[src/rtl/cp0_regfile_if.sv]
// ---------------------------------------------------------------------------
// cp0_regfile_if
//   Bus bundle between the core (ALU for MFC0/MTC0, ROB for commit events)
//   and the CP0 register file.
//
//   MFC0/MTC0 port : cp0_addr, cp0_sel, cp0_wen, cp0_wdata -> cp0_rdata
//   Commit port    : exc_valid, exc_code, exc_pc, exc_bd, exc_badvaddr, eret
//   Results        : int_req (combinational), redirect_en / redirect_pc
//                    (registered one-cycle redirect to the frontend)
//
//   master modport : core side (drives requests, observes results)
//   slave  modport : CP0 side
// ---------------------------------------------------------------------------
interface cp0_regfile_if;
    logic [4:0]  cp0_addr;
    logic [2:0]  cp0_sel;
    logic        cp0_wen;
    logic [31:0] cp0_wdata;
    logic [31:0] cp0_rdata;

    logic        exc_valid;
    logic [4:0]  exc_code;
    logic [31:0] exc_pc;
    logic        exc_bd;
    logic [31:0] exc_badvaddr;
    logic        eret;

    logic        int_req;
    logic        redirect_en;
    logic [31:0] redirect_pc;

    modport master (
        output cp0_addr, cp0_sel, cp0_wen, cp0_wdata,
        output exc_valid, exc_code, exc_pc, exc_bd, exc_badvaddr, eret,
        input  cp0_rdata, int_req, redirect_en, redirect_pc
    );

    modport slave (
        input  cp0_addr, cp0_sel, cp0_wen, cp0_wdata,
        input  exc_valid, exc_code, exc_pc, exc_bd, exc_badvaddr, eret,
        output cp0_rdata, int_req, redirect_en, redirect_pc
    );
endinterface

[src/rtl/cp0_regfile.sv]
// ---------------------------------------------------------------------------
// cp0_regfile
//   CP0 register file: BadVAddr, Count, Compare, Status, Cause, EPC, PRId.
//   Serves MFC0/MTC0, commit-side exception entry and ERET, the Count/Compare
//   timer and interrupt sampling. Produces the frontend redirect and the
//   interrupt request seen by the ROB.
//
//   Ports
//     clk        core clock
//     rst_n      asynchronous active-low reset
//     bus        cp0_regfile_if.slave (MFC0/MTC0, commit events, int_req,
//                redirect)
//     hw_int_i   external interrupt lines, level-sensitive, sampled each cycle
//     status_o   Status register value
//     epc_o      EPC register value
//
//   Optional feature macro: CP0_TIMER_INT_EN
//     defined   : Count==Compare timer interrupt (TI) sets and is ORed into
//                 Cause.IP[15]; a Compare write clears it.
//     undefined : TI reads 0 and never sets; Count/Compare still operate.
// ---------------------------------------------------------------------------
module cp0_regfile #(
    parameter logic [31:0] PRID_VALUE = 32'h0000_4220,
    parameter logic [31:0] EXC_VECTOR = 32'hBFC0_0380,
    parameter int unsigned COUNT_DIV  = 2
) (
    input  logic                 clk,
    input  logic                 rst_n,
    cp0_regfile_if.slave         bus,
    input  logic [5:0]           hw_int_i,
    output logic [31:0]          status_o,
    output logic [31:0]          epc_o
);
    localparam int unsigned PW = (COUNT_DIV > 1) ? $clog2(COUNT_DIV) : 1;

    localparam logic [4:0] REG_BADVADDR = 5'd8;
    localparam logic [4:0] REG_COUNT    = 5'd9;
    localparam logic [4:0] REG_COMPARE  = 5'd11;
    localparam logic [4:0] REG_STATUS   = 5'd12;
    localparam logic [4:0] REG_CAUSE    = 5'd13;
    localparam logic [4:0] REG_EPC      = 5'd14;
    localparam logic [4:0] REG_PRID     = 5'd15;

    // State
    logic [PW-1:0] presc_q,    presc_d;
    logic [31:0]   count_q,    count_d;
    logic [31:0]   compare_q,  compare_d;
    logic [31:0]   epc_q,      epc_d;
    logic [31:0]   badvaddr_q, badvaddr_d;
    logic [7:0]    im_q,       im_d;
    logic          exl_q,      exl_d;
    logic          ie_q,       ie_d;
    logic          bd_q,       bd_d;
    logic          ti_q,       ti_d;
    logic [1:0]    ip_sw_q,    ip_sw_d;
    logic [5:0]    ip_hw_q,    ip_hw_d;
    logic [4:0]    exccode_q,  exccode_d;
    logic          redir_en_q, redir_en_d;
    logic [31:0]   redir_pc_q, redir_pc_d;

    // Derived views
    logic          tick;
    logic [31:0]   count_inc;
    logic [7:0]    ip;
    logic [31:0]   status_val;
    logic [31:0]   cause_val;
    logic [31:0]   rdata_c;
    logic          wr_hit;

    assign tick      = (presc_q == PW'(COUNT_DIV - 1));
    assign count_inc = count_q + 32'd1;

    // TI only reaches IP[15] when the timer interrupt is built in; otherwise
    // ti_q is held at 0 so the OR is harmless.
    assign ip = {ip_hw_q[5] | ti_q, ip_hw_q[4:0], ip_sw_q};

    // BEV (bit 22) is hard-wired to 1.
    assign status_val = {9'd0, 1'b1, 6'd0, im_q, 6'd0, exl_q, ie_q};
    assign cause_val  = {bd_q, ti_q, 14'd0, ip, 1'b0, exccode_q, 2'b00};

    assign status_o        = status_val;
    assign epc_o           = epc_q;
    assign bus.int_req     = ie_q & ~exl_q & (|(im_q & ip));
    assign bus.redirect_en = redir_en_q;
    assign bus.redirect_pc = redir_pc_q;

    // MFC0: pure function of pre-edge state, so a same-cycle MTC0 shows up
    // one cycle later.
    always_comb begin
        rdata_c = 32'd0;
        if (bus.cp0_sel == 3'd0) begin
            case (bus.cp0_addr)
                REG_BADVADDR: rdata_c = badvaddr_q;
                REG_COUNT:    rdata_c = count_q;
                REG_COMPARE:  rdata_c = compare_q;
                REG_STATUS:   rdata_c = status_val;
                REG_CAUSE:    rdata_c = cause_val;
                REG_EPC:      rdata_c = epc_q;
                REG_PRID:     rdata_c = PRID_VALUE;
                default:      rdata_c = 32'd0;
            endcase
        end
    end
    assign bus.cp0_rdata = rdata_c;

    // A write only lands when no commit event claims the cycle: the writer
    // is younger than the excepting/ERET instruction and gets flushed.
    assign wr_hit = bus.cp0_wen & ~bus.exc_valid & ~bus.eret & (bus.cp0_sel == 3'd0);

    always_comb begin
        presc_d    = presc_q;
        count_d    = count_q;
        compare_d  = compare_q;
        epc_d      = epc_q;
        badvaddr_d = badvaddr_q;
        im_d       = im_q;
        exl_d      = exl_q;
        ie_d       = ie_q;
        bd_d       = bd_q;
        ti_d       = ti_q;
        ip_sw_d    = ip_sw_q;
        ip_hw_d    = hw_int_i;
        exccode_d  = exccode_q;
        redir_en_d = 1'b0;
        redir_pc_d = redir_pc_q;

        // Timer: prescaler wraps at COUNT_DIV-1, each wrap bumps Count.
        if (tick) begin
            presc_d = '0;
            count_d = count_inc;
        end else begin
            presc_d = presc_q + PW'(1);
        end

`ifdef CP0_TIMER_INT_EN
        if (tick && (count_inc == compare_q)) begin
            ti_d = 1'b1;
        end
`else
        ti_d = 1'b0;
`endif

        if (bus.exc_valid) begin
            // A nested exception (EXL already set) must not clobber the
            // original return address or its delay-slot flag.
            if (!exl_q) begin
                epc_d = bus.exc_bd ? (bus.exc_pc - 32'd4) : bus.exc_pc;
                bd_d  = bus.exc_bd;
            end
            exl_d     = 1'b1;
            exccode_d = bus.exc_code;
            if ((bus.exc_code == 5'd4) || (bus.exc_code == 5'd5)) begin
                badvaddr_d = bus.exc_badvaddr;
            end
            redir_en_d = 1'b1;
            redir_pc_d = EXC_VECTOR;
        end else if (bus.eret) begin
            exl_d      = 1'b0;
            redir_en_d = 1'b1;
            redir_pc_d = epc_q;
        end else if (wr_hit) begin
            case (bus.cp0_addr)
                REG_COUNT: begin
                    count_d = bus.cp0_wdata;
                    presc_d = '0;
                end
                REG_COMPARE: begin
                    // Overrides a TI set computed above in the same cycle.
                    compare_d = bus.cp0_wdata;
                    ti_d      = 1'b0;
                end
                REG_STATUS: begin
                    im_d  = bus.cp0_wdata[15:8];
                    exl_d = bus.cp0_wdata[1];
                    ie_d  = bus.cp0_wdata[0];
                end
                REG_CAUSE: begin
                    ip_sw_d = bus.cp0_wdata[9:8];
                end
                REG_EPC: begin
                    epc_d = bus.cp0_wdata;
                end
                default: begin
                end
            endcase
        end
    end

    always_ff @(posedge clk or negedge rst_n) begin
        if (!rst_n) begin
            presc_q    <= '0;
            count_q    <= 32'd0;
            compare_q  <= 32'd0;
            epc_q      <= 32'd0;
            badvaddr_q <= 32'd0;
            im_q       <= 8'd0;
            exl_q      <= 1'b0;
            ie_q       <= 1'b0;
            bd_q       <= 1'b0;
            ti_q       <= 1'b0;
            ip_sw_q    <= 2'd0;
            ip_hw_q    <= 6'd0;
            exccode_q  <= 5'd0;
            redir_en_q <= 1'b0;
            redir_pc_q <= 32'd0;
        end else begin
            presc_q    <= presc_d;
            count_q    <= count_d;
            compare_q  <= compare_d;
            epc_q      <= epc_d;
            badvaddr_q <= badvaddr_d;
            im_q       <= im_d;
            exl_q      <= exl_d;
            ie_q       <= ie_d;
            bd_q       <= bd_d;
            ti_q       <= ti_d;
            ip_sw_q    <= ip_sw_d;
            ip_hw_q    <= ip_hw_d;
            exccode_q  <= exccode_d;
            redir_en_q <= redir_en_d;
            redir_pc_q <= redir_pc_d;
        end
    end
endmodule

[src/flat_wrapper.sv]
// flat-port wrapper written by rule: the top's interface ports become plain ports
module cp0_regfile_flat 
#(
    parameter logic [31:0] PRID_VALUE = 32'h0000_4220,
    parameter logic [31:0] EXC_VECTOR = 32'hBFC0_0380,
    parameter int unsigned COUNT_DIV  = 2
)
  (clk, rst_n, hw_int_i, status_o, epc_o, bus_cp0_addr, bus_cp0_sel, bus_cp0_wen, bus_cp0_wdata, bus_exc_valid, bus_exc_code, bus_exc_pc, bus_exc_bd, bus_exc_badvaddr, bus_eret, bus_cp0_rdata, bus_int_req, bus_redirect_en, bus_redirect_pc);
  cp0_regfile_if bus_i ();
  input  logic clk;
  input  logic rst_n;
  input  logic [5:0] hw_int_i;
  output logic [31:0] status_o;
  output logic [31:0] epc_o;
  input wire logic [$bits(bus_i.cp0_addr)-1:0] bus_cp0_addr;
  input wire logic [$bits(bus_i.cp0_sel)-1:0] bus_cp0_sel;
  input wire logic [$bits(bus_i.cp0_wen)-1:0] bus_cp0_wen;
  input wire logic [$bits(bus_i.cp0_wdata)-1:0] bus_cp0_wdata;
  input wire logic [$bits(bus_i.exc_valid)-1:0] bus_exc_valid;
  input wire logic [$bits(bus_i.exc_code)-1:0] bus_exc_code;
  input wire logic [$bits(bus_i.exc_pc)-1:0] bus_exc_pc;
  input wire logic [$bits(bus_i.exc_bd)-1:0] bus_exc_bd;
  input wire logic [$bits(bus_i.exc_badvaddr)-1:0] bus_exc_badvaddr;
  input wire logic [$bits(bus_i.eret)-1:0] bus_eret;
  output wire logic [$bits(bus_i.cp0_rdata)-1:0] bus_cp0_rdata;
  output wire logic [$bits(bus_i.int_req)-1:0] bus_int_req;
  output wire logic [$bits(bus_i.redirect_en)-1:0] bus_redirect_en;
  output wire logic [$bits(bus_i.redirect_pc)-1:0] bus_redirect_pc;
  assign bus_i.cp0_addr = bus_cp0_addr;
  assign bus_i.cp0_sel = bus_cp0_sel;
  assign bus_i.cp0_wen = bus_cp0_wen;
  assign bus_i.cp0_wdata = bus_cp0_wdata;
  assign bus_i.exc_valid = bus_exc_valid;
  assign bus_i.exc_code = bus_exc_code;
  assign bus_i.exc_pc = bus_exc_pc;
  assign bus_i.exc_bd = bus_exc_bd;
  assign bus_i.exc_badvaddr = bus_exc_badvaddr;
  assign bus_i.eret = bus_eret;
  assign bus_cp0_rdata = bus_i.cp0_rdata;
  assign bus_int_req = bus_i.int_req;
  assign bus_redirect_en = bus_i.redirect_en;
  assign bus_redirect_pc = bus_i.redirect_pc;
  cp0_regfile #(.PRID_VALUE(PRID_VALUE), .EXC_VECTOR(EXC_VECTOR), .COUNT_DIV(COUNT_DIV)) u_core (.clk(clk), .rst_n(rst_n), .bus(bus_i), .hw_int_i(hw_int_i), .status_o(status_o), .epc_o(epc_o));
endmodule
[config.mk]
export PLATFORM = ihp-sg13g2
export DESIGN_NAME = cp0_regfile_flat
export DESIGN_NICKNAME = d
export VERILOG_FILES = /design/src/rtl/cp0_regfile_if.sv /design/src/rtl/cp0_regfile.sv /design/src/flat_wrapper.sv
export SDC_FILE = /design/constraint.sdc
export NUM_CORES = 1
export LEC_CHECK = 0
export BUFFER_PORTS_ARGS = -buffer_cell sg13g2_buf_2
export CORE_ASPECT_RATIO = 1.25
export CORE_MARGIN = 17
export CORE_UTILIZATION = 41
export CTS_CLUSTER_DIAMETER = 80
export CTS_CLUSTER_SIZE = 6
export DETAILED_ROUTE_END_ITERATION = 7
export GPL_ROUTABILITY_DRIVEN = 1
export PLACE_DENSITY = 0.74
export SLEW_MARGIN = 10
export SYNTH_ARGS = -nofsm -noshare
export SYNTH_HDL_FRONTEND = slang
export SYNTH_SLANG_ARGS = --single-unit
[constraint.sdc]
create_clock -name clk -period 1.6 [get_ports clk]
set_input_delay 0.24 -clock clk [delete_from_list [all_inputs] [get_ports clk]]
set_output_delay 0.24 -clock clk [all_outputs]
set_load 0.02 [all_outputs]
# Word-level counts from Yosys, hierarchy flattened
# Cells that the tools add are included.
[classes]
n_addsub = 3
eq_ne = 11
muxes = 26
n_bitwise = 9
n_reduce_logical = 15
[ops]
columns = ["op", "n"]
rows = [
  ["two-way mux 32 bit", 14],
  ["one-hot mux 32 bit (7 select lines)", 1],
  ["== test 5 x 4 -> 1 bit, second input constant", 7],
  ["adder 32 x 1 -> 32 bit, second input constant", 1],
  ["subtractor 32 x 3 -> 32 bit, second input constant", 1],
  ["AND reduction 4 bit", 4],
  ["two-way mux 1 bit", 11],
  ["== test 5 x 3 -> 1 bit, second input constant", 2],
  ["bitwise AND 8 bit", 1],
  ["OR reduction 8 bit", 1],
  ["AND reduction 2 bit", 3],
  ["nonzero test 2 bit", 3],
  ["nonzero test 3 bit", 2],
  ["bitwise AND 1 bit", 5],
  ["inequality test 2 bit, second input constant", 2],
  ["logical NOT 3 bit", 1],
  ["inverter 1 bit", 3],
  ["adder 1 bit, second input constant", 1],
  ["logical OR 1 bit", 1],
]
[totals]
ff_bits = 186
in_bits = 121
output_inout_bits = 130
wordCells = 78

# Depth between registers and ports, before layout
# Gate-level depths: netlist (run 1).
[logic_depth]
word_depth = 7
mapped_depth = 9
mapped_depth_nobuf = 5

# Worst setup path after synthesis (run 1)
# No wires, ideal clock.
[synth_timing]
kind = "input port to output port"
startpoint = "input port bus_cp0_addr[1]"
endpoint = "output port bus_cp0_rdata[18]"
arrival_ns = 1.103
setup_slack_ns = 0.257
path_stages = 8
n_path_buf = 4
path_cell_list = "buf_8 > nor2b_1 > nor2b_1 > buf_2 > buf_4 > buf_8 > a22oi_1 > nor2_1"
[synth_via]
elab_chain_len = 3
[synth_lines]
columns = ["element", "line", "source"]
rows = [
  ["from (decl)", "flat_wrapper.sv:15", "input wire logic [$bits(bus_i.cp0_addr)-1:0] bus_cp0_addr;"],
  ["== test 5 x 4 -> 1 bit", "cp0_regfile.sv:92", "case (bus.cp0_addr)"],
  ["one-hot mux 32 bit (7 select lines) (*)", "cp0_regfile.sv:92", ""],
  ["two-way mux 32 bit (*)", "cp0_regfile.sv:91", "if (bus.cp0_sel == 3'd0) begin"],
  ["to (decl)", "flat_wrapper.sv:25", "output wire logic [$bits(bus_i.cp0_rdata)-1:0] bus_cp0_rdata;"],
]
# Every way passes the cells marked *; elsewhere a longest branch is shown, timed or not.

# Worst setup path in the final report (run 1)
[layout_timing]
startpoint = "input port bus_cp0_addr[4]"
endpoint = "output port bus_cp0_rdata[11]"
# Same word-level chain as after synthesis.

==> PnR_summary.wiki, run 1 <==
{| class="wikitable"
! Metric !! Value
|-
| Outcome || finished with violations
|-
| Failing checks || max-fanout violations
|-
| Top_reg_cell synth || dfrbpq_1
|-
| Cell depth of the worst flop-to-flop path || 6
|-
| Core box area || roughly 44000 µm²
|-
| Max Slew Vio Count || 0
|-
| Clock tree root driver cell || buf_8
|-
| Area share of the leading cell type in the synthesized netlist || about half
|-
| Antenna fix cells || 0
|-
| Hold crit path type || in -> reg
|-
| Total overflow reported by the global router || 0
|-
| CP Cell Sequence || buf_2 -> nand3b_1 -> buf_1 -> nor3_2 -> buf_2 -> a22oi_1 -> nand3_1 -> nor2b_1 -> buf_2
|-
| Final cell count without fillers || ~1400
|-
| Worst slew margin relative to its limit || 87.4%
|-
| Gate count of the mapped netlist || between 1000 and 1500
|-
| Crit. End Element || output port
|-
| Overall die height || roughly 270 µm
|-
| Buffer levels on the longest clock path || 3
|-
| Detailed Route Iter0 Violations || approximately 710
|-
| Number of tap cells added at floorplan || 0
|-
| Library cell with the largest summed area after synthesis || dfrbpq_1
|-
| Initial core utilization || approximately two fifths
|-
| Count of cell types in the netlist || 37
|-
| Number of buffers added by the clock tree synthesis step || ~50
|-
| Die Footprint || around 61000 µm²
|-
| Number of cell rows || 62
|-
| Total negative slack for setup checks || 0 ps
|-
| Mean Syn Cell Area || 17.5 µm²
|-
| Placed cells || approximately 1300
|-
| Reg-to-reg setup timing slack || about 180 ps
|-
| DIE WIDTH || between 200 and 250 µm
|-
| RePlAce Congestion || 0.585
|-
| Startpoint-to-endpoint class of the critical path || in -> out
|-
| Final net count || roughly 1500
|-
| Overall routed net length || approximately 50 mm
|-
| TritonCTS clock tree || built
|-
| Synthesis Warnings || 1
|-
| Startpoint of the most critical hold path || bus_exc_code[0]
|-
| # H-tree levels || 5
|-
| Via/cell ratio || ~6.5
|-
| Peak clock frequency supported by timing || 645 MHz
|-
| # fillers || 2497
|-
| GRT Overall Usage || 10.8%
|-
| Fraction of layout instances using a drive strength above 1 || between 20% and 30%
|-
| Clk_skew || about 4.8 ps
|-
| Maximum number of pins on one net before global-route repair || 17
|-
| Max IR drop VDD || 12.0 mV
|-
| Max-fanout violation count || 1
|-
| Largest delay contributor family on the critical path || simple AND/OR/NAND/NOR gates
|-
| Total number of vias || between 9000 and 10000
|-
| Clk pin slew, worst setup/hold paths || about 30 ps
|-
| Final worst path period need || 1550 ps
|-
| Instance count along the most critical hold path || 2
|-
| Number of global-route vias before repair || 9257
|-
| Total chip power || about 13 mW
|-
| Reg-to-Reg Start || u_core.count_q[2]$_DFF_PN0_
|-
| Endpoints failing hold || 0
|-
| Count of final setup violators || 0
|-
| Worst reg2reg path endpoint || u_core.count_q[28]$_DFF_PN0_
|-
| Critical path's slowest cell || nand3b_1
|-
| Netlist area before placement || ~18000 µm²
|-
| Top-Level Pins || roughly 250
|-
| Largest fanout on the critical path || 6
|-
| Critical Path Start Type || input pin
|-
| CP most frequent cell || buf_2
|-
| Area growth from synthesis to final layout || 23.3%
|-
| Max cap viols || 0
|-
| PD cells || roughly 570 nW/µm²
|-
| Sequential-to-total area share from yosys stat || between 40% and 50%
|-
| First-pass GRT wire length || around 72 mm
|-
| Count of buffer and inverter cells on the critical path || 4
|-
| Leakage power of the design || between 1500 and 2000 nW
|-
| Total of buffers placed on input and output ports || between 200 and 250
|-
| Tightest Pin Transition || between 300 and 400 ps
|-
| Later-pin clock latency in the skew report || between 300 and 400 ps
|-
| Critical Path Max Stage Delay || about 180 ps
|-
| Critical Path AT || approximately 1300 ps
|-
| Top cells by area, synth || dfrbpq_1, mux2_1, nand2_1, o21ai_1, a21oi_1
|-
| Worst Hold Path EP || u_core.exccode_q[0]$_DFFE_PN0P_
|-
| Post-route clock period utilization || 96.9%
|-
| Number of remaining DRC errors || 0
|-
| Antenna violations before repair || 0
|-
| Drt wl/cell || 35.2 µm
|-
| Number of detailed-routing iterations run before antenna repair || 5
|-
| Synthesized flop and latch total || roughly 190
|-
| Data required time of the critical path || between 1000 and 1500 ps
|-
| Detailed placement HPWL || between 40 and 50 mm
|-
| Number of routed nets with antenna violations || 0
|-
| Clock sink count || between 150 and 200
|}
==> registers in the layout, summed over array words and instances, names as in the netlist <==
signal,cells
u_core.badvaddr_q,32
u_core.presc_q,1
u_core.ip_hw_q,6
u_core.ie_q,1
u_core.exl_q,1
u_core.bus.redirect_pc,32
u_core.ip_sw_q,2
u_core.im_q,8
u_core.bus.redirect_en,1
u_core.count_q,32
u_core.epc_o,32
u_core.exccode_q,5
u_core.compare_q,32
u_core.bd_q,1
==> synth_stat cells, drive strengths merged (6+ instances only) <==
cell and count:
nor2 45, xor2 6, nor4 23, nand2 135
buf 107, a21o 6, nand3 31, inv 24
a21oi 71, or2 8, dfrbpq 186, a22oi 50
and4 10, o21ai 80, nand4 14, mux2 92
xnor2 43, and2 41, nor3 28, a221oi 16
nand2b 10, nor2b 13
==> repair_timing <==
item                                    CTS  global route
setup buffers                             2             7
endpoints found under the hold margin     6             0
hold buffers                              6             0
endpoints found under the setup margin   12            31
pin swaps                                 1             6
gates resized for setup                   1            25
==> cell type report <==
cell class | count | area, µm² | area share [%]
clock buffer | 49 | 1500 | 6.62
multi-input combinational | 736 | 7970 | 35.1
timing repair buffer | 394 | 3780 | 16.7
sequential | 186 | 9120 | 40.2
inverter | 24 | 138 | 0.607
tie | 22 | 160 | 0.703
clock inverter | 6 | 32.7 | 0.144
==> logic make-up (layout without fill, tap and decap cells) <==
group | after synthesis | after routing | synth area share [%]
multiplexers | 92 | 92 | 9.06
other | 2 | 22 | 0.0788
XOR/XNOR | 49 | 49 | 3.86
AND/OR/NAND/NOR | 372 | 372 | 18.1
flip-flops | 186 | 186 | 49.5
AO/OA/AOI/OAI | 223 | 223 | 12.1
buffers and inverters | 131 | 473 | 7.32
==> metrics by stage <==
stage | utilization (%) | worst slack, ps | hold slack, ps | instance area (µm²)
finish | 51.2 | 50.2 | 58.0 | 22700
global placement | 47.2 | 23.6 | 294 | 20900
detailed placement | 47.2 | -34.0 | 296 | 20900
global route | 51.2 | -33.5 | 19.9 | 22700
floorplan | - | 257 | 272 | 18600
CTS | 50.9 | 9.95 | 24.2 | 22600
==> worst max-delay path by stage <==
stage	startpoint	end	slack [ps]	cells after the start
2_1_floorplan	bus_cp0_addr[1]	bus_cp0_rdata[18]	260	8
3_3_place_gp	bus_cp0_addr[2]	bus_cp0_rdata[13]	20	8
3_5_place_dp	bus_cp0_addr[2]	bus_cp0_rdata[24]	-30	9
4_1_cts	bus_cp0_addr[2]	bus_cp0_rdata[31]	10	9
5_1_grt	bus_cp0_addr[4]	bus_cp0_rdata[13]	-30	9
6_report	bus_cp0_addr[4]	bus_cp0_rdata[11]	50	9
==> layer usage <==
layer	vias to the layer above	track usage (%)	routed length [µm]
Metal5	-	0	22
Metal4	2	0.839	3340
Metal3	383	16.0	21200
Metal2	4365	27.7	25400
Metal1	4530	-	-
==> power breakdown <==
| part | switching [mW] | internal [mW] |
|---|---|---|
| Sequential | 0.363 | 6.92 |
| Clock | 1.50 | 2.98 |
| Combinational | 0.687 | 0.541 |
| Total | 2.55 | 10.4 |
==> layout by cell type, fill, tap and decap left out, types with 14 or more instances in the layout <==
| cell | synthesis | final |
|---|---|---|
| buf_1 | 58 | 112 |
| xnor2_1 | 43 | 43 |
| buf_8 | 20 | 51 |
| and2_1 | 41 | 41 |
| inv_1 | 22 | 28 |
| a21oi_1 | 71 | 68 |
| tielo | 1 | 21 |
| nand3_1 | 31 | 31 |
| nor2_1 | 45 | 44 |
| nand4_1 | 14 | 14 |
| nand2_1 | 134 | 134 |
| nor4_1 | 17 | 17 |
| dfrbpq_1 | 186 | 181 |
| buf_16 | 0 | 17 |
| a22oi_1 | 50 | 50 |
| nor3_1 | 23 | 23 |
| o21ai_1 | 80 | 80 |
| a221oi_1 | 16 | 16 |
| mux2_1 | 92 | 92 |
| buf_2 | 19 | 244 |
(Power assumes the default switching activity.)
==> run 2, diff against run 1 <==
CTS_BUF_LIST = sg13g2_buf_16   (was unset)
==> PnR_summary.wiki, run 2 (synthesis results as in run 1) <==
{| class="wikitable"
! Metric !! Value
|-
| Outcome || finished with violations (unchanged)
|-
| Failing checks || max-fanout violations (unchanged)
|-
| Detailed placement HPWL || 41.1 mm (unchanged)
|-
| Max Slew Vio Count || 0 (unchanged)
|-
| Number of routed nets with antenna violations || 0 (unchanged)
|-
| Post-Layout Inst Area || 23400 µm² (was 22700 µm²)
|-
| Antenna violations before repair || 0 (unchanged)
|-
| Placed instance area || 20900 µm² (unchanged)
|-
| Tightest Pin Transition || 285 ps (was 315 ps)
|-
| Total chip power || 14.7 mW (was 13.0 mW)
|-
| Count of final setup violators || 0 (unchanged)
|-
| Clock tree root driver cell || buf_16 (was buf_8)
|-
| Number of global-route vias before repair || 9286 (was 9257)
|-
| Largest delay contributor family on the critical path || buffers and inverters (was simple AND/OR/NAND/NOR gates)
|-
| Startpoint-to-endpoint class of the critical path || in -> out (unchanged)
|-
| Maximum number of pins on one net before global-route repair || 17 (unchanged)
|-
| Drt wl/cell || 36.0 µm (was 35.2 µm)
|-
| Final net count || 1528 (was 1534)
|-
| GRT Overall Usage || 10.9% (was 10.8%)
|-
| Launching element of the worst setup path || bus_cp0_addr[3] (was bus_cp0_addr[4])
|-
| Most common library cell in the layout ignoring fill and taps || buf_2 (unchanged)
|-
| TritonCTS clock tree || built (unchanged)
|-
| Critical Path Max Stage Delay || 200 ps (was 180 ps)
|-
| # fillers || 2431 (was 2497)
|-
| PD cells || 629 nW/µm² (was 572 nW/µm²)
|-
| Max cap viols || 0 (unchanged)
|-
| Clk_skew || 3.33 ps (was 4.78 ps)
|-
| Worst Hold Path EP || u_core.ip_hw_q[4]$_DFF_PN0_ (was u_core.exccode_q[0]$_DFFE_PN0P_)
|-
| Commonest non-fill, non-tap cells in the layout || buf_2, dfrbpq_1, nand2_1 (unchanged)
|-
| Number of cell rows || 62 (unchanged)
|-
| Worst reg2reg path endpoint || u_core.count_q[25]$_DFF_PN0_ (was u_core.count_q[28]$_DFF_PN0_)
|-
| Final worst path period need || 1590 ps (was 1550 ps)
|-
| Antenna fix cells || 0 (unchanged)
|-
| Number of buffers added by the clock tree synthesis step || 49 (unchanged)
|-
| Critical Path AT || 1350 ps (was 1310 ps)
|-
| Fraction of layout instances using a drive strength above 1 || 24.9% (was 24.7%)
|-
| Core box area || 44300 µm² (unchanged)
|-
| Area growth from synthesis to final layout || 27.1% (was 23.3%)
|-
| Number of remaining DRC errors || 0 (unchanged)
|-
| Overall die height || 271 µm (unchanged)
|-
| Die Footprint || 60600 µm² (unchanged)
|-
| Total overflow reported by the global router || 0 (unchanged)
|-
| Peak clock frequency supported by timing || 628 MHz (was 645 MHz)
|-
| First-pass GRT wire length || 73.1 mm (was 72.3 mm)
|-
| Reg-to-Reg Start || u_core.presc_q$_DFF_PN0_ (was u_core.count_q[2]$_DFF_PN0_)
|-
| Instance count along the most critical hold path || 1 (was 2)
|-
| Clk pin slew, worst setup/hold paths || 20 ps (was 30 ps)
|-
| Cell depth of the worst flop-to-flop path || 6 (unchanged)
|-
| Number of tap cells added at floorplan || 0 (unchanged)
|-
| Largest fanout on the critical path || 8 (was 6)
|-
| DIE WIDTH || 224 µm (unchanged)
|-
| Max-fanout violation count || 1 (unchanged)
|-
| Total number of vias || 9346 (was 9280)
|-
| Data required time of the critical path || 1360 ps (about the same)
|-
| # H-tree levels || 5 (unchanged)
|-
| Number of detailed-routing iterations run before antenna repair || 4 (was 5)
|-
| Detailed Route Iter0 Violations || 666 (was 705)
|-
| Critical path's slowest cell || nand3b_1 (unchanged)
|-
| Crit. End Element || output port (unchanged)
|-
| Leakage power of the design || 1480 nW (was 1500 nW)
|-
| Critical Path Start Type || input pin (unchanged)
|-
| Initial core utilization || 41.6% (unchanged)
|-
| Top-Level Pins || 251 (unchanged)
|-
| Later-pin clock latency in the skew report || 290 ps (was 370 ps)
|-
| Overall routed net length || 50.7 mm (was 49.9 mm)
|-
| Count of buffer and inverter cells on the critical path || 5 (was 4)
|-
| Reg-to-reg setup timing slack || 120 ps (was 180 ps)
|-
| RePlAce Congestion || 0.585 (unchanged)
|-
| Hold crit path type || in -> reg (unchanged)
|-
| CP Cell Sequence || buf_2 -> nand3b_1 -> buf_1 -> nor3_1 -> buf_4 -> buf_1 -> a21oi_1 -> a21oi_2 -> buf_2 (was buf_2 -> nand3b_1 -> buf_1 -> nor3_2 -> buf_2 -> a22oi_1 -> nand3_1 -> nor2b_1 -> buf_2)
|-
| Via/cell ratio || 6.62 (was 6.55)
|-
| Total of buffers placed on input and output ports || 228 (unchanged)
|-
| Endpoints failing hold || 0 (unchanged)
|-
| Worst slew margin relative to its limit || 88.6% (was 87.4%)
|-
| Max IR drop VDD || 26.1 mV (was 12.0 mV)
|-
| Startpoint of the most critical hold path || hw_int_i[4] (was bus_exc_code[0])
|-
| Clock sink count || 186 (unchanged)
|-
| Post-route clock period utilization || 99.5% (was 96.9%)
|-
| Buffer levels on the longest clock path || 3 (unchanged)
|}
==> run 2: cell types whose count changed in the layout (fill, tap and decap cells not counted), sizes merged <==
cell         change
dlygate4sd3      -6
==> run 2: repair_timing <==
item / CTS / global route
setup endpoints to repair: 14 / 30
gates resized for setup: 1 / 31
pin swaps: 1 / 7
hold buffers: 0 / 0
setup buffers: 2 / 7
==> run 2: layout make-up <==
cell class              count  area [µm²]  area share, %
clock buffers              49        2220           9.50
flip-flops and latches    186        9110           38.9
inverters                  24         138          0.589
tie cells                  22         160          0.682
repair buffers            388        3760           16.0
multi-input cells         736        7980           34.1
clock inverters             6        32.7          0.140
==> run 2: metal layers <==
layer | GRT usage (%) | routed length [µm]
Metal5 | 0 | 0
Metal4 | 0.825 | 3160
Metal3 | 16.1 | 21400
Metal2 | 28.2 | 26200
==> run 2: worst max path at each step <==
stage                        end  cells past startpoint
2_1_floorplan  bus_cp0_rdata[18]                      8
3_3_place_gp   bus_cp0_rdata[13]                      8
3_5_place_dp   bus_cp0_rdata[24]                      9
4_1_cts        bus_cp0_rdata[31]                      9
5_1_grt        bus_cp0_rdata[22]                      9
6_report       bus_cp0_rdata[22]                      9
==> run 2: worst register-to-register path, delay by kind of cell, from the launching register on <==
kind | cells | stage delay, ps
AND/OR/NAND/NOR | 3 | 780
flip-flops | 1 | 230
buffers and inverters | 1 | 120
XOR/XNOR | 1 | 120
AO/OA/AOI/OAI | 1 | 110
==> run 2: power by group <==
group          internal [mW]  switching [mW]
registers               6.93           0.363
logic                  0.538           0.691
clock network           4.45            1.75
==> run 2: stage by stage <==
step / hold WS, ps / utilization (%) / TNS [ps] / instances / setup slack [ps]
after CTS: 17.4 / 52.3 / 0 / 1404 / 10.0
final: 39.3 / 52.8 / 0 / 1411 / 7.28
after floorplan: 272 / - / 0 / 1075 / 257
after global routing: 7.10 / 52.8 / -312 / 1411 / -36.5
after global placement: 294 / 47.2 / 0 / 1347 / 23.6
after detailed placement: 296 / 47.2 / -107 / 1347 / -34.0
==> run 3, diff against run 2 <==
BUFFER_PORTS_ARGS = unset   (was -buffer_cell sg13g2_buf_2)
DONT_BUFFER_PORTS = 1   (was unset)
GPL_TIMING_DRIVEN = 0   (was unset)
PLACE_DENSITY = 0.67   (was 0.74)
clock period = 1.95 ns   (was 1.6 ns; I/O delays follow)
==> PnR_summary.wiki, run 3 (synthesis results as in run 1) <==
{| class="wikitable"
! Metric !! Value
|-
| Buffer levels on the longest clock path || 3 (unchanged)
|-
| Metal4 routed WL || 3.10 mm (was 3.16 mm)
|-
| Endpoints failing hold || 0 (unchanged)
|-
| Startpoint-to-endpoint class of the critical path || in -> reg (was in -> out)
|-
| Detailed placement HPWL || 42.5 mm (was 41.1 mm)
|-
| Total of buffers placed on input and output ports || 0 (was 228)
|-
| Area growth from synthesis to final layout || 16.4% (was 27.1%)
|-
| Number of remaining DRC errors || 0 (unchanged)
|-
| Number of tap cells added at floorplan || 0 (unchanged)
|-
| Wire length on Metal2 || 25.9 mm (was 26.2 mm)
|-
| Clk pin slew, worst setup/hold paths || 20 ps (about the same)
|-
| Maximum number of pins on one net before global-route repair || 187 (was 17)
|-
| Reported net switching power || 2.19 mW (was 2.80 mW)
|-
| Count of buffer and inverter cells on the critical path || 8 (was 5)
|-
| Count of final setup violators || 0 (unchanged)
|-
| Max IR drop VDD || 15.8 mV (was 26.1 mV)
|-
| Crit. End Element || flip-flop (was output port)
|-
| Max-fanout violation count || 1 (unchanged)
|-
| CP Cell Sequence || buf_8 -> inv_4 -> buf_1 -> nor4_2 -> buf_1 -> and2_1 -> buf_8 -> buf_1 -> buf_8 -> buf_1 -> nand2_1 -> o21ai_1 (was buf_2 -> nand3b_1 -> buf_1 -> nor3_1 -> buf_4 -> buf_1 -> a21oi_1 -> a21oi_2 -> buf_2)
|-
| Reg-to-Reg Start || u_core.presc_q$_DFF_PN0_ (unchanged)
|-
| Critical Path Start Type || input pin (unchanged)
|-
| # H-tree levels || 5 (unchanged)
|-
| Utilization after layout || 48.4% (was 52.8%)
|-
| Number of detailed-routing iterations run before antenna repair || 5 (was 4)
|-
| Via/cell ratio || 7.36 (was 6.62)
|-
| PD cells || 552 nW/µm² (was 629 nW/µm²)
|-
| Part of the total power dissipated in combinational logic || 5.2% (was 8.3%)
|-
| Clock Power Share || 43.2% (was 42.1%)
|-
| Detailed Route Iter0 Violations || 645 (was 666)
|-
| Die Footprint || 60600 µm² (unchanged)
|-
| Setup repair after global routing missed its margin || no
|-
| Reg-to-reg setup timing slack || 340 ps (was 120 ps)
|-
| Leakage power of the design || 1580 nW (was 1480 nW)
|-
| Overall die height || 271 µm (unchanged)
|-
| # fillers || 2513 (was 2431)
|-
| Top-Level Pins || 251 (unchanged)
|-
| Critical Path Max Stage Delay || 270 ps (was 200 ps)
|-
| Overall routed net length || 53.5 mm (was 50.7 mm)
|-
| CP most frequent cell || buf_1
|-
| Antenna fix cells || 0 (unchanged)
|-
| Final cell count without fillers || 1197 (was 1411)
|-
| Startpoint of the most critical hold path || hw_int_i[4] (unchanged)
|-
| Number of buffers added by the clock tree synthesis step || 49 (unchanged)
|-
| Final worst path period need || about 1900 ps
|-
| Internal power || 9.64 mW (was 11.9 mW)
|-
| Placed instance area || 19000 µm² (was 20900 µm²)
|-
| Number of cell rows || 62 (unchanged)
|-
| Critical path's slowest cell || buf_1 (was nand3b_1)
|-
| Total overflow reported by the global router || 0 (unchanged)
|-
| Most common library cell in the layout ignoring fill and taps || dfrbpq_1 (was buf_2)
|-
| RePlAce Congestion || 0.612 (was 0.585)
|-
| Outcome || finished with violations (unchanged)
|-
| Data required time of the critical path || 2090 ps (was 1360 ps)
|-
| Seq pwr share || 51.6% (was 49.6%)
|-
| Number of routed nets with antenna violations || 0 (unchanged)
|-
| Switch share || 18.5% (was 19.0%)
|-
| Worst slew margin relative to its limit || 86.2% (was 88.6%)
|-
| Peak clock frequency supported by timing || 534 MHz
|-
| Tightest Pin Transition || 346 ps (was 285 ps)
|-
| Largest delay contributor family on the critical path || buffers and inverters (unchanged)
|-
| Clock tree root driver cell || buf_16 (unchanged)
|-
| Core box area || 44300 µm² (unchanged)
|-
| Placed cells || 1136 (was 1347)
|-
| DIE WIDTH || 224 µm (unchanged)
|-
| Post-route clock period utilization || a little over nine tenths
|-
| Clock sink count || 186 (unchanged)
|-
| Worst path setup slack after routing || 76.1 ps (was 7.28 ps)
|-
| Final net count || 1314 (was 1528)
|-
| Number of global-route vias before repair || 8585 (was 9286)
|-
| Later-pin clock latency in the skew report || 290 ps (about the same)
|-
| Antenna violations before repair || 0 (unchanged)
|-
| Failing checks || max-fanout violations (unchanged)
|-
| Initial core utilization || 41.6% (unchanged)
|-
| Fraction of layout instances using a drive strength above 1 || 11.5% (was 24.9%)
|-
| Max Slew Vio Count || 0 (unchanged)
|-
| Hold crit path type || in -> reg (unchanged)
|-
| Post-Layout Inst Area || 21400 µm² (was 23400 µm²)
|-
| GRT Overall Usage || 11.4% (was 10.9%)
|-
| Largest fanout on the critical path || 8 (unchanged)
|-
| Launching element of the worst setup path || bus_cp0_addr[0] (was bus_cp0_addr[3])
|-
| Critical Path AT || 2010 ps (was 1350 ps)
|-
| TritonCTS clock tree || built (unchanged)
|-
| Worst setup timing slack at the placement stage || -291 ps (was -34.0 ps)
|-
| First-pass GRT wire length || 74.5 mm (was 73.1 mm)
|-
| Commonest non-fill, non-tap cells in the layout || dfrbpq_1, nand2_1, buf_1 (was buf_2, dfrbpq_1, nand2_1)
|-
| Drt wl/cell || 44.7 µm (was 36.0 µm)
|-
| Max cap viols || 0 (unchanged)
|-
| Clk_skew || 6.14 ps (was 3.33 ps)
|-
| Total number of vias || 8814 (was 9346)
|-
| Metal3 WL post-DR || 24.5 mm (was 21.4 mm)
|}
==> run 3: changes by cell type in the layout (fill, tap and decap cells not counted), sizes merged <==
cell         delta
buf           -217
dlygate4sd3     +3
==> run 3: layout make-up <==
class	count	area, µm²	area share [%]
Multi-Input combinational cell	736	8030	37.4
Buffer	107	1210	5.65
Tie cell	22	160	0.745
Inverter	24	138	0.643
Sequential cell	186	9110	42.5
Timing Repair Buffer	67	533	2.49
Clock inverter	6	32.7	0.152
Clock buffer	49	2220	10.4
==> run 3: final timing paths <==
kind / to / cells past startpoint
hold reg to reg: u_core.compare_q[10]$_DFFE_PN0P_ / 1
setup reg to reg: u_core.count_q[31]$_DFF_PN0_ / 7
max in group asynchronous: u_core.compare_q[2]$_DFFE_PN0P_ / 0
min in group asynchronous: u_core.badvaddr_q[20]$_DFFE_PN0P_ / 0
setup / recovery: u_core.count_q[29]$_DFF_PN0_ / 12
hold / removal: u_core.ip_hw_q[4]$_DFF_PN0_ / 0
==> run 3: timing repair <==
item,4_1_cts,5_1_grt
pin swaps,3,4
cloned,0,0
hold endpoints to repair,0,3
hold buffers,0,3
gates resized for setup,20,7
setup buffers,2,1
endpoints found under the setup margin,27,25
==> run 3: power by group through the flow <==
| stage | logic [mW] | clock network [mW] | registers [mW] |
|---|---|---|---|
| after floorplan | 0.459 | 0 | 5.97 |
| after global placement | 0.553 | 0 | 6.15 |
| after detailed placement | 0.591 | 0 | 6.15 |
| after CTS | 0.597 | 5.13 | 6.12 |
| after global routing | 0.670 | 5.28 | 6.15 |
| final | 0.610 | 5.12 | 6.11 |
==> run 3: routing by layer <==
layer / up-vias / GRT usage (%) / part of all wire (%)
Metal5: - / 0 / 0.058
Metal4: 4 / 0.650 / 5.8
Metal3: 411 / 18.4 / 46
Metal2: 4310 / 27.9 / 48
Metal1: 4089 / - / -
==> run 3: per-stage QoR <==
stage	hold WS (ps)	setup TNS, ps	power, mW
CTS	6.52	0	11.8
global route	0.176	0	12.1
detailed placement	307	-10180	6.74
finish	35.2	0	11.8
global placement	297	0	6.70
floorplan	279	0	6.43
